--- config.mk ---
export PLATFORM = ihp-sg13g2
export DESIGN_NAME = text_terminal_controller
export DESIGN_NICKNAME = d
export VERILOG_FILES = /design/src/rtl/text_terminal_controller.sv
export SDC_FILE = /design/constraint.sdc
export NUM_CORES = 1
export LEC_CHECK = 0
export BUFFER_PORTS_ARGS = -buffer_cell sg13g2_buf_2
export CAP_MARGIN = 20
export CORE_MARGIN = 35
export CORE_UTILIZATION = 50
export DETAILED_ROUTE_END_ITERATION = 6
export PLACE_DENSITY = 0.75
export SLEW_MARGIN = 5
export SYNTH_ARGS = -nofsm -noshare
export SYNTH_HDL_FRONTEND = slang
export SYNTH_SLANG_ARGS = --single-unit
--- constraint.sdc ---
create_clock -name clk -period 1.7 [get_ports clk]
set_input_delay 0.17 -clock clk [delete_from_list [all_inputs] [get_ports clk]]
set_output_delay 0.17 -clock clk [all_outputs]
set_load 0.005 [all_outputs]
--- src/rtl/text_terminal_controller.sv ---
// -----------------------------------------------------------------------------
// text_terminal_controller
//
// Byte-stream terminal front end for a character cell buffer. ASCII bytes arrive
// over a valid/ready handshake. The controller tracks the cursor and interprets
// CR/LF/BS/FF. It drives the buffer's write port and its cursor overlay port.
// After reset and on form feed it sweeps every cell with CLEAR_CHAR, one cell per
// clock, in row-major order.
//
// Optional feature: define TERM_CTRL_TAB_EN to enable horizontal tab (0x09)
// handling. This advances the cursor to the next multiple of TAB_WIDTH. When the
// macro is not defined, TAB is ignored like any other non-printable byte.
//
// Ports
//   clk               : single clock
//   rst_n             : asynchronous active-low reset
//   in_valid/in_data  : input byte handshake (valid side)
//   in_ready          : controller accepts in_data this cycle
//   char_hpos/vpos    : buffer write cell
//   char_write_en     : buffer write strobe
//   char_symbol       : code to write
//   cursor_valid      : cursor position valid
//   cursor_display_en : enable cursor blink overlay
//   cursor_hpos/vpos  : cursor cell
//   busy              : clear sweep in progress
// All outputs are registered.
// -----------------------------------------------------------------------------
module text_terminal_controller #(
  parameter int         CHAR_HORZ_CNT = 16,
  parameter int         CHAR_VERT_CNT = 2,
  parameter int         CHAR_HORZ_W   = $clog2(CHAR_HORZ_CNT),
  parameter int         CHAR_VERT_W   = $clog2(CHAR_VERT_CNT),
  parameter logic [7:0] CLEAR_CHAR    = 8'h20
`ifdef TERM_CTRL_TAB_EN
  ,
  parameter int         TAB_WIDTH     = 8
`endif
) (
  input  logic                   clk,
  input  logic                   rst_n,
  input  logic                   in_valid,
  input  logic [7:0]             in_data,
  output logic                   in_ready,
  output logic [CHAR_HORZ_W-1:0] char_hpos,
  output logic [CHAR_VERT_W-1:0] char_vpos,
  output logic                   char_write_en,
  output logic [7:0]             char_symbol,
  output logic                   cursor_valid,
  output logic                   cursor_display_en,
  output logic [CHAR_HORZ_W-1:0] cursor_hpos,
  output logic [CHAR_VERT_W-1:0] cursor_vpos,
  output logic                   busy
);

  localparam logic [CHAR_HORZ_W-1:0] H_LAST = CHAR_HORZ_W'(CHAR_HORZ_CNT - 1);
  localparam logic [CHAR_VERT_W-1:0] V_LAST = CHAR_VERT_W'(CHAR_VERT_CNT - 1);

  typedef enum logic [0:0] {
    S_CLEAR = 1'b0,
    S_IDLE  = 1'b1
  } state_t;

  state_t                 r_state;
  logic [CHAR_HORZ_W-1:0] r_clr_h;
  logic [CHAR_VERT_W-1:0] r_clr_v;
  logic [CHAR_HORZ_W-1:0] r_cur_h;
  logic [CHAR_VERT_W-1:0] r_cur_v;
  logic                   r_in_ready;
  logic [CHAR_HORZ_W-1:0] r_char_hpos;
  logic [CHAR_VERT_W-1:0] r_char_vpos;
  logic                   r_char_write_en;
  logic [7:0]             r_char_symbol;
  logic                   r_cursor_valid;
  logic                   r_cursor_display_en;
  logic                   r_busy;

  logic                   w_accept;
  logic                   w_printable;
  logic [CHAR_VERT_W-1:0] w_row_next;
  logic [CHAR_HORZ_W-1:0] w_adv_h;
  logic [CHAR_VERT_W-1:0] w_adv_v;

  assign w_accept    = (r_state == S_IDLE) && in_valid && r_in_ready;
  assign w_printable = (in_data >= 8'h20) && (in_data <= 8'h7E);

  // Wrap by comparing against CNT-1 so non-power-of-2 screen sizes work.
  assign w_row_next = (r_cur_v == V_LAST) ? '0 : r_cur_v + 1'b1;

  // Cursor position after a printable byte: next column, or column 0 of the
  // next row (which itself wraps to row 0 -- there is no scrolling).
  always_comb begin
    w_adv_h = r_cur_h + 1'b1;
    w_adv_v = r_cur_v;
    if (r_cur_h == H_LAST) begin
      w_adv_h = '0;
      w_adv_v = w_row_next;
    end
  end

`ifdef TERM_CTRL_TAB_EN
  localparam logic [CHAR_HORZ_W:0] TAB_W_X = (CHAR_HORZ_W + 1)'(TAB_WIDTH);
  localparam logic [CHAR_HORZ_W:0] H_CNT_X = (CHAR_HORZ_W + 1)'(CHAR_HORZ_CNT);

  logic [CHAR_HORZ_W:0]   w_tab_col;
  logic [CHAR_HORZ_W-1:0] w_tab_h;
  logic [CHAR_VERT_W-1:0] w_tab_v;

  // Next tab stop, computed one bit wider so that a stop past the last column
  // is detectable and can wrap to the next line.
  always_comb begin
    w_tab_col = (({1'b0, r_cur_h} / TAB_W_X) + 1'b1) * TAB_W_X;
    w_tab_h   = w_tab_col[CHAR_HORZ_W-1:0];
    w_tab_v   = r_cur_v;
    if (w_tab_col >= H_CNT_X) begin
      w_tab_h = '0;
      w_tab_v = w_row_next;
    end
  end
`endif

  always_ff @(posedge clk or negedge rst_n) begin
    if (!rst_n) begin
      r_state             <= S_CLEAR;
      r_clr_h             <= '0;
      r_clr_v             <= '0;
      r_cur_h             <= '0;
      r_cur_v             <= '0;
      r_in_ready          <= 1'b0;
      r_char_hpos         <= '0;
      r_char_vpos         <= '0;
      r_char_write_en     <= 1'b0;
      r_char_symbol       <= '0;
      r_cursor_valid      <= 1'b0;
      r_cursor_display_en <= 1'b0;
      r_busy              <= 1'b0;
    end else begin
      case (r_state)
        S_CLEAR: begin
          r_char_write_en     <= 1'b1;
          r_char_hpos         <= r_clr_h;
          r_char_vpos         <= r_clr_v;
          r_char_symbol       <= CLEAR_CHAR;
          r_busy              <= 1'b1;
          r_in_ready          <= 1'b0;
          r_cursor_valid      <= 1'b0;
          r_cursor_display_en <= 1'b0;
          r_cur_h             <= '0;
          r_cur_v             <= '0;
          if (r_clr_h == H_LAST) begin
            r_clr_h <= '0;
            if (r_clr_v == V_LAST) begin
              r_clr_v <= '0;
              r_state <= S_IDLE;
            end else begin
              r_clr_v <= r_clr_v + 1'b1;
            end
          end else begin
            r_clr_h <= r_clr_h + 1'b1;
          end
        end

        S_IDLE: begin
          r_char_write_en     <= 1'b0;
          r_busy              <= 1'b0;
          r_in_ready          <= 1'b1;
          r_cursor_valid      <= 1'b1;
          r_cursor_display_en <= 1'b1;
          if (w_accept) begin
            if (w_printable) begin
              r_char_write_en <= 1'b1;
              r_char_hpos     <= r_cur_h;
              r_char_vpos     <= r_cur_v;
              r_char_symbol   <= in_data;
              r_cur_h         <= w_adv_h;
              r_cur_v         <= w_adv_v;
            end else begin
              case (in_data)
                8'h0D: r_cur_h <= '0;
                8'h0A: r_cur_v <= w_row_next;
                8'h08: begin
                  // Backspace erases the cell it moves onto; at column 0 it is a no-op.
                  if (r_cur_h != '0) begin
                    r_cur_h         <= r_cur_h - 1'b1;
                    r_char_write_en <= 1'b1;
                    r_char_hpos     <= r_cur_h - 1'b1;
                    r_char_vpos     <= r_cur_v;
                    r_char_symbol   <= CLEAR_CHAR;
                  end
                end
                8'h0C: begin
                  // Drop ready right away so no byte is taken in the cycle
                  // before the sweep's first write.
                  r_state             <= S_CLEAR;
                  r_clr_h             <= '0;
                  r_clr_v             <= '0;
                  r_in_ready          <= 1'b0;
                  r_cursor_valid      <= 1'b0;
                  r_cursor_display_en <= 1'b0;
                  r_cur_h             <= '0;
                  r_cur_v             <= '0;
                end
`ifdef TERM_CTRL_TAB_EN
                8'h09: begin
                  r_cur_h <= w_tab_h;
                  r_cur_v <= w_tab_v;
                end
`endif
                default: ;
              endcase
            end
          end
        end

        default: r_state <= S_CLEAR;
      endcase
    end
  end

  assign in_ready          = r_in_ready;
  assign char_hpos         = r_char_hpos;
  assign char_vpos         = r_char_vpos;
  assign char_write_en     = r_char_write_en;
  assign char_symbol       = r_char_symbol;
  assign cursor_valid      = r_cursor_valid;
  assign cursor_display_en = r_cursor_display_en;
  assign cursor_hpos       = r_cur_h;
  assign cursor_vpos       = r_cur_v;
  assign busy              = r_busy;

endmodule

After elaboration in Yosys (flattened, before gate mapping)
Cells that the tools add are included.
{"block": "classes", "addsub": 5, "magnitude_cmp": 2, "n_eq_ne": 16, "n_mux": 50, "bitwise": 1, "n_reduce_logical": 10}
{"cell": "2-to-1 mux 4 bit", "n": 11}
{"cell": "equality test 8 x 4 -> 1 bit (second input constant)", "n": 4}
{"cell": "2-to-1 mux 8 bit", "n": 4}
{"cell": "case mux 4 bit (2 select lines)", "n": 4}
{"cell": "2-to-1 mux 1 bit", "n": 22}
{"cell": "case mux 1 bit (2 select lines)", "n": 8}
{"cell": "case mux 8 bit (2 select lines)", "n": 1}
{"cell": "AND reduction 3 bit", "n": 4}
{"cell": "adder 4 x 1 -> 4 bit (second input constant)", "n": 2}
{"cell": "equality test 4 bit (second input constant)", "n": 2}
{"cell": "greater-or-equal comparator 8 x 6 -> 1 bit (second input constant)", "n": 1}
{"cell": "less-or-equal comparator 8 x 7 -> 1 bit (second input constant)", "n": 1}
{"cell": "!= test 3 x 1 -> 1 bit (second input constant)", "n": 2}
{"cell": "!= test 2 x 1 -> 1 bit (second input constant)", "n": 2}
{"cell": "!= test 2 bit (second input constant)", "n": 2}
{"cell": "!= test 4 x 1 -> 1 bit (second input constant)", "n": 1}
{"cell": "!= test 4 x 2 -> 1 bit (second input constant)", "n": 1}
{"cell": "!= test 4 bit (second input constant)", "n": 1}
{"cell": "AND reduction 4 bit", "n": 1}
{"cell": "nonzero test 4 bit", "n": 1}
{"cell": "subtractor 4 x 1 -> 4 bit (second input constant)", "n": 1}
{"cell": "logical AND 1 bit", "n": 3}
{"cell": "!= test 3 x 2 -> 1 bit (second input constant)", "n": 1}
{"cell": "adder 1 bit (second input constant)", "n": 2}
{"cell": "2 further kinds", "n": 2}
{"block": "word_totals", "ff_bits": 27, "input_bits": 11, "output_inout_bits": 23}

Depth between registers and ports, before layout
Gate-level depths: netlist of the first run.
{"block": "depth", "depth_word": 6, "ltp_mapped": 9, "depth_no_buf": 6}

Worst setup path before layout of the first run
Ideal clock, no wire load.
{"block": "synth_timing", "path_type": "input to register", "from": "input in_data[6]", "to": "register r_char_symbol[3], in the netlist char_symbol[3]", "t_arrival_ps": 1030, "t_required_ps": 1574, "slack_ps": 543, "cell_stages": 8, "cell_sequence": "or4_1 -> nor4_2 -> o21ai_1 -> buf_4 -> nand2_2 -> buf_8 -> nand3_1 -> o21ai_1"}
{"block": "synth_between", "elab_chain_cells": 5}
{"element": "from (decl)", "line_no": "42", "rtl": "input logic [7:0] in_data,"}
{"element": "greater-or-equal comparator 8 x 6 -> 1 bit / less-or-equal comparator 8 x 7 -> 1 bit (equally long branches)", "line_no": "84", "rtl": "assign w_printable = (in_data >= 8'h20) && (in_data <= 8'h7E);"}
{"element": "logical AND 1 bit", "line_no": "84"}
{"element": "2-to-1 mux 8 bit", "line_no": "169", "rtl": "if (w_printable) begin"}
{"element": "2-to-1 mux 8 bit", "line_no": "168", "rtl": "if (w_accept) begin"}
{"element": "case mux 8 bit (2 select lines)", "line_no": "137", "rtl": "case (r_state)"}
{"element": "to (signal assigned)", "line_no": "173", "rtl": "r_char_symbol <= in_data;"}
{"element": "to (decl)", "line_no": "72", "rtl": "logic [7:0] r_char_symbol;"}
Several ways; a longest one is shown, not always the timed one. The select of a mux whose other input is x is not followed.
A chain may end at the register's enable or synchronous reset.

Worst setup path in the final report of the first run
{"block": "layout_timing", "from": "input in_data[0]", "to": "register r_cur_h[3], in the netlist cursor_hpos[3]"}
{"block": "layout_between", "elab_chain_cells": 6}
{"element": "branches (longest 6 deep; another with greater-or-equal comparator 8 x 6 -> 1 bit)"}
{"element": "to (signal assigned)", "line_no": "174", "rtl": "r_cur_h <= w_adv_h;"}
{"element": "to (signal assigned)", "line_no": "183", "rtl": "r_cur_h <= r_cur_h - 1'b1;"}
{"element": "to (decl)", "line_no": "66", "rtl": "logic [CHAR_HORZ_W-1:0] r_cur_h;"}
Parallel ways; which one is timed is not known. The select of a mux whose other input is x is not followed.

==> flow_metrics.py, run 1 <==
metrics = {
    "global_routing": {
        "grt_pass1_vias": 1321,
        "grt_max_degree": 9,
        "grt_use_total": 0.03696,
        "grt_first_pass_wirelength_um": 8791,
        "overflow": 0,
        "antenna_found_initial": 0,
    },
    "setup_path": {
        "worstPathRequired_ns": 1.77,
        "critPathSlowestCell": "a221oi_1",
        "crit_fanout": 8,
        "start_kind": "primary input",
        "crit_chain": "buf_2 -> and3_1 -> a221oi_1 -> buf_1 -> buf_1 -> a22oi_1 -> and2_1 -> or4_1 -> o21ai_1",
        "cpPeakStageDelay_ns": 0.30,
        "path_delay_family": "buffers and inverters",
        "cp-end-kind": "flip-flop",
        "timing.critical_path.mode_cell": "buf_1",
        "worst-path-buf-inv": 3,
        "critPathKind": "in2reg",
        "path_depth": 9,
        "critical_path_arrival_ns": 1.42,
        "rr_worst_depth": 6,
    },
    "logic_synthesis": {
        "netlist_top_cells_area": "dfrbpq_1 (46%), o21ai_1 (6.5%), mux2_1 (3.3%), nand2_1 (3.1%), mux2_2 (2.9%)",
        "synth_cell_types": 32,
        "syn_nets": 182,
        "synth_top_area_cell": "dfrbpq_1",
        "syn_avg_cell_area_um2": 16.20,
        "ys_dominant_reg_cell": "dfrbpq_1",
        "yosysSeqAreaShare": 0.4598,
        "netlist_area_um2": 2771,
        "yosys_warnings": 1,
        "netlist_instances": 171,
        "netlist.area_leader.share": 0.4598,
        "synth_common_cells": "dfrbpq_1 (26), o21ai_1 (20), inv_1 (14)",
        "yosys_register_bits": 26,
        "synth.most_common_cell": "dfrbpq_1",
    },
    "clocking": {
        "clkTransAtPathRegs_ns": 0.05,
        "ctsLongestPathBuffers": 2,
        "cts_tree": "built",
        "cts.sinks": 26,
        "ctsResizeCount": 0,
        "cts_root_buf": "buf_4",
        "cts_buffers": 5,
        "clk_latency_ns": 0.19,
        "post_cts.repair.setup_buffers": 0,
        "ctsHoldBuffers": 0,
        "htree_levels": 2,
    },
    "drt": {
        "drt_iter0_drc": 76,
        "drt.antenna.violating_nets": 0,
        "wl_um": 5742,
        "dr.pass1.iters": 4,
        "num_vias": 1345,
        "drt-wirelength-per-cell_um": 26.96,
        "via_per_inst": 6.315,
        "drc": 0,
    },
    "sta": {
        "fmax_mhz": 742.5,
        "drv_slew": 0,
        "slew_headroom": 0.8447,
        "clock_skew_ns": 0.002395,
        "setup_violations": 0,
        "rsz0062_at_grt": "no",
        "finalHoldViolations": 0,
        "fin_crit_ns": 1.347,
        "drv_fanout": 0,
        "period_share": 0.7922,
        "worst_slew_pin_slew_ns": 0.3893,
        "fin_tns_setup_ns": 0,
    },
    "layout": {
        "final_util": 0.6154,
        "drive_above_1_share": 0.2254,
        "diodes": 0,
        "nets": 224,
        "register_area_um2": 1274,
        "final_area_um2": 3115,
        "multiInputGateArea_um2": 1254,
        "n_fill_cell": 264,
        "area_delta_synth_final_pct": 12.44,
    },
    "min_path": {
        "hp-class": "in2reg",
        "hold_path_depth": 3,
    },
    "place": {
        "hpwl_um": 4645,
        "port_buffers": 32,
        "place_congestion": 0.5187,
        "placed_cell_area_um2": 3032,
    },
    "flow_run": {
        "max-cap-violations": 0,
    },
    "floorplan": {
        "dieArea_um2": 20860,
        "std_cell_rows": 18,
        "die_h_um": 144.4,
        "num_tap_cells": 0,
        "die_x_um": 144.4,
        "core_um2": 5062,
        "io-pin-count": 34,
        "start_util": 0.5473,
    },
    "pwr": {
        "p_per_area_nw_per_um2": 544.0,
        "p_leak_nw": 140.1,
        "vdd_ir_drop_max_v": 0.006005,
    },
    "outcome": {
        "status": "finished clean",
    },
}
-- stage by stage --
step | cells | hold slack (ns) | total power (W) | worst slack [ns]
final | 213 | 0.1496 | 0.001695 | 0.3533
after global routing | 213 | 0.1449 | 0.001780 | 0.2585
after CTS | 213 | 0.1434 | 0.001713 | 0.3720
after detailed placement | 206 | 0.2901 | 0.001469 | 0.1688
after global placement | 206 | 0.2871 | 0.001454 | 0.2446
after floorplan | 171 | 0.2670 | 0.001290 | 0.5432
-- registers in the layout, summed over array words and instances, names as in the netlist --
| name | cells |
|---|---|
| r_clr_v | 1 |
| cursor_hpos | 4 |
| r_clr_h | 4 |
| cursor_display_en | 1 |
| char_vpos | 1 |
| char_hpos | 4 |
| char_write_en | 1 |
| r_state | 1 |
| char_symbol | 7 |
| busy | 1 |
| cursor_vpos | 1 |
-- worst min-delay path: cells and delay by family --
family                 cells  cell delay [ns]
AND/OR/NAND/NOR            1             0.04
AO/OA/AOI/OAI              1             0.04
buffers and inverters      1             0.07
-- logic make-up after synthesis --
logic type	Yosys count	synth area share
multiplexers	9	0.06156
other	1	0.002620
AO/OA/AOI/OAI	40	0.1453
buffers and inverters	28	0.08514
AND/OR/NAND/NOR	61	0.2142
flip-flops	26	0.4598
XOR/XNOR	6	0.03144
-- cell type report --
class | instances | share of cell area
Sequential cell | 26 | 0.4089
Multi-Input combinational cell | 116 | 0.4024
Timing Repair Buffer | 49 | 0.1351
Inverter | 14 | 0.02446
Clock buffer | 5 | 0.02330
Clock inverter | 2 | 0.003494
Tie cell | 1 | 0.002330
-- layer usage --
layer / track usage / wire length, um / share of wire / up-vias
Metal1: - / - / - / 692
Metal2: 0.09511 / 3065 / 0.53 / 599
Metal3: 0.05674 / 2389 / 0.42 / 54
Metal4: 0 / 287 / 0.050 / 0
Metal5: 0 / 0 / 0 / -
-- worst paths after layout --
check	from	endpoint	slack (ns)
setup / recovery	in_data[0]	cursor_hpos[3]	0.35
hold / removal	in_data[4]	char_symbol[4]	0.15
setup reg to reg	cursor_hpos[1]	char_vpos	0.38
hold reg to reg	char_symbol[4]	char_symbol[4]	0.30
max in group asynchronous	rst_n	char_symbol[3]	1.18
min in group asynchronous	rst_n	cursor_vpos	0.22
-- placed cells by master (no fill, tap or decap), types with 6 or more instances in the layout --
cell      synthesis  final
nor2_1           10     10
nand3_1           6      6
dfrbpq_1         26     26
inv_1            14     16
buf_2             2     32
o21ai_1          20     20
buf_4             3      6
nand2_1          12     12
a21oi_1           8      8
nand2b_1          6      6
buf_1             7     16
-- power breakdown --
group,switching (W),internal (W)
sequential,0.0000582,0.000978
clock,0.000130,0.000112
combinational,0.000205,0.000212
Power figures use the tool's default switching activity.
==> inputs of run 2 (changes only) <==
--- a/config.mk
+++ b/config.mk
@@ -10,7 +10,7 @@
 export CORE_MARGIN = 35
 export CORE_UTILIZATION = 50
 export DETAILED_ROUTE_END_ITERATION = 6
-export PLACE_DENSITY = 0.75
+export PLACE_DENSITY = 0.78
 export SLEW_MARGIN = 5
 export SYNTH_ARGS = -nofsm -noshare
 export SYNTH_HDL_FRONTEND = slang
==> constraint.sdc (replaced) <==
create_clock -name clk -period 1.2 [get_ports clk]
set_input_delay 0.12 -clock clk [delete_from_list [all_inputs] [get_ports clk]]
set_output_delay 0.12 -clock clk [all_outputs]
set_load 0.005 [all_outputs]
==> flow_metrics.py, run 2 (synthesized netlist as in run 1, its figures left out) <==
metrics = {
    "sta": {
        "slew_headroom": 0.9038,
        "drv_fanout": 0,
        "fmax_mhz": 864.2,
        "worst_slew_pin_slew_ns": 0.2412,
        "clock_skew_ns": 0.004087,
        "rsz0062_at_grt": "yes",
        "drv_slew": 0,
        "fin_crit_ns": 1.157,
        "setup_violations": 0,
        "period_share": 0.9642,
        "finalHoldViolations": 0,
    },
    "pwr": {
        "vdd_ir_drop_max_v": 0.003580,
        "fin_total_pwr_w": 0.002470,
        "p_leak_nw": 123.2,
        "p_per_area_nw_per_um2": 716.4,
    },
    "layout": {
        "drive_above_1_share": 0.2653,
        "n_fill_cell": 244,
        "final_area_um2": 3447,
        "nets": 256,
        "final_cell_mix": "buf_2 (40), buf_1 (34), dfrbpq_1 (25), o21ai_1 (20), inv_1 (16)",
        "area_delta_synth_final_pct": 24.43,
        "final_util": 0.6810,
        "layout_commonest_cell": "buf_2",
        "diodes": 0,
        "largest_register_ff_count": 7,
    },
    "floorplan": {
        "io-pin-count": 34,
        "std_cell_rows": 18,
        "dieArea_um2": 20860,
        "die_x_um": 144.4,
        "core_um2": 5062,
        "die_h_um": 144.4,
        "num_tap_cells": 0,
        "start_util": 0.5473,
    },
    "place": {
        "place_congestion": 0.5159,
        "port_buffers": 32,
        "placed_cell_area_um2": 3248,
        "hpwl_um": 5099,
    },
    "setup_path": {
        "worstPathRequired_ns": 1.29,
        "path_delay_family": "simple AND/OR/NAND/NOR gates",
        "cpPeakStageDelay_ns": 0.20,
        "critPathKind": "reg2reg",
        "start_kind": "flip-flop",
        "rr_worst_depth": 6,
        "cp-end-kind": "flip-flop",
        "crit_fanout": 5,
        "crit_chain": "nor4_2 -> nor4_2 -> o21ai_1 -> buf_4 -> mux2_2 -> a21o_1",
        "critical_path_arrival_ns": 1.24,
        "timing.critical_path.mode_cell": "nor4_2",
        "path_depth": 6,
        "worst-path-buf-inv": 1,
        "critPathSlowestCell": "dfrbpq_2",
    },
    "clocking": {
        "htree_levels": 2,
        "cts.sinks": 26,
        "clk_latency_ns": 0.20,
        "ctsHoldBuffers": 0,
        "cts_tree": "built",
        "ctsLongestPathBuffers": 2,
        "cts_buffers": 5,
        "clkTransAtPathRegs_ns": 0.05,
        "cts_root_buf": "buf_4",
    },
    "drt": {
        "wl_um": 6475,
        "drt.antenna.violating_nets": 0,
        "num_vias": 1507,
        "drt-wirelength-per-cell_um": 26.43,
        "drc": 0,
        "dr.pass1.iters": 4,
        "drt_iter0_drc": 85,
        "via_per_inst": 6.151,
    },
    "global_routing": {
        "antenna_found_initial": 0,
        "grt_pass1_vias": 1497,
        "overflow": 0,
        "grt_first_pass_wirelength_um": 9496,
        "grt_max_degree": 9,
        "grt_use_total": 0.03940,
    },
    "min_path": {
        "hp-class": "in2async",
    },
    "flow_run": {
        "max-cap-violations": 0,
    },
    "outcome": {
        "status": "finished clean",
    },
}
-- run 2: through the flow --
step / hold slack [ns] / setup WS (ns) / setup TNS, ns / instances
2_1_floorplan: 0.2170 / 0.08075 / 0 / 171
3_3_place_gp: 0.2900 / -0.01070 / -0.03776 / 231
3_5_place_dp: 0.2880 / -0.08824 / -0.3838 / 231
4_1_cts: 0.1465 / 0.02318 / 0 / 238
5_1_grt: 0.1477 / -0.04230 / -0.2040 / 245
6_report: 0.1515 / 0.04291 / 0 / 245
-- run 2: layout make-up --
cell class	count	area [um2]	area share
Sequential cell	26	1276	0.3700
Clock buffer	5	72.58	0.02105
Tie cell	1	7.258	0.002105
Multi-Input combinational cell	116	1266	0.3674
Timing Repair Buffer	81	738.5	0.2142
Inverter	14	76.20	0.02211
Clock inverter	2	10.89	0.003158
-- run 2: worst paths after layout --
check / to / from / slack, ns
setup / recovery: char_vpos / cursor_hpos[0] / 0.04
hold / removal: cursor_display_en / rst_n / 0.15
setup reg to reg: char_vpos / cursor_hpos[0] / 0.04
hold reg to reg: char_symbol[1] / char_symbol[1] / 0.30
max in group asynchronous: r_clr_h[0] / rst_n / 0.74
min in group clk: char_symbol[1] / in_data[1] / 0.17
-- run 2: per-layer routing --
metal / wire length (um) / part of all wire / vias to the layer above / global-route usage
Metal1: - / - / 752 / -
Metal4: 273 / 0.042 / 2 / 0
Metal3: 2969 / 0.46 / 66 / 0.06941
Metal5: 2 / 0.00031 / - / 0
Metal2: 3231 / 0.50 / 687 / 0.09014
-- run 2: what timing repair did --
item | in CTS | in global routing
endpoints found under the setup margin | 0 | 13
setup buffers | 0 | 7
gates resized for setup | 0 | 11
-- run 2: where the power goes --
group          switching (W)  internal [W]
sequential         0.0000782       0.00139
clock               0.000195      0.000159
combinational       0.000316      0.000335
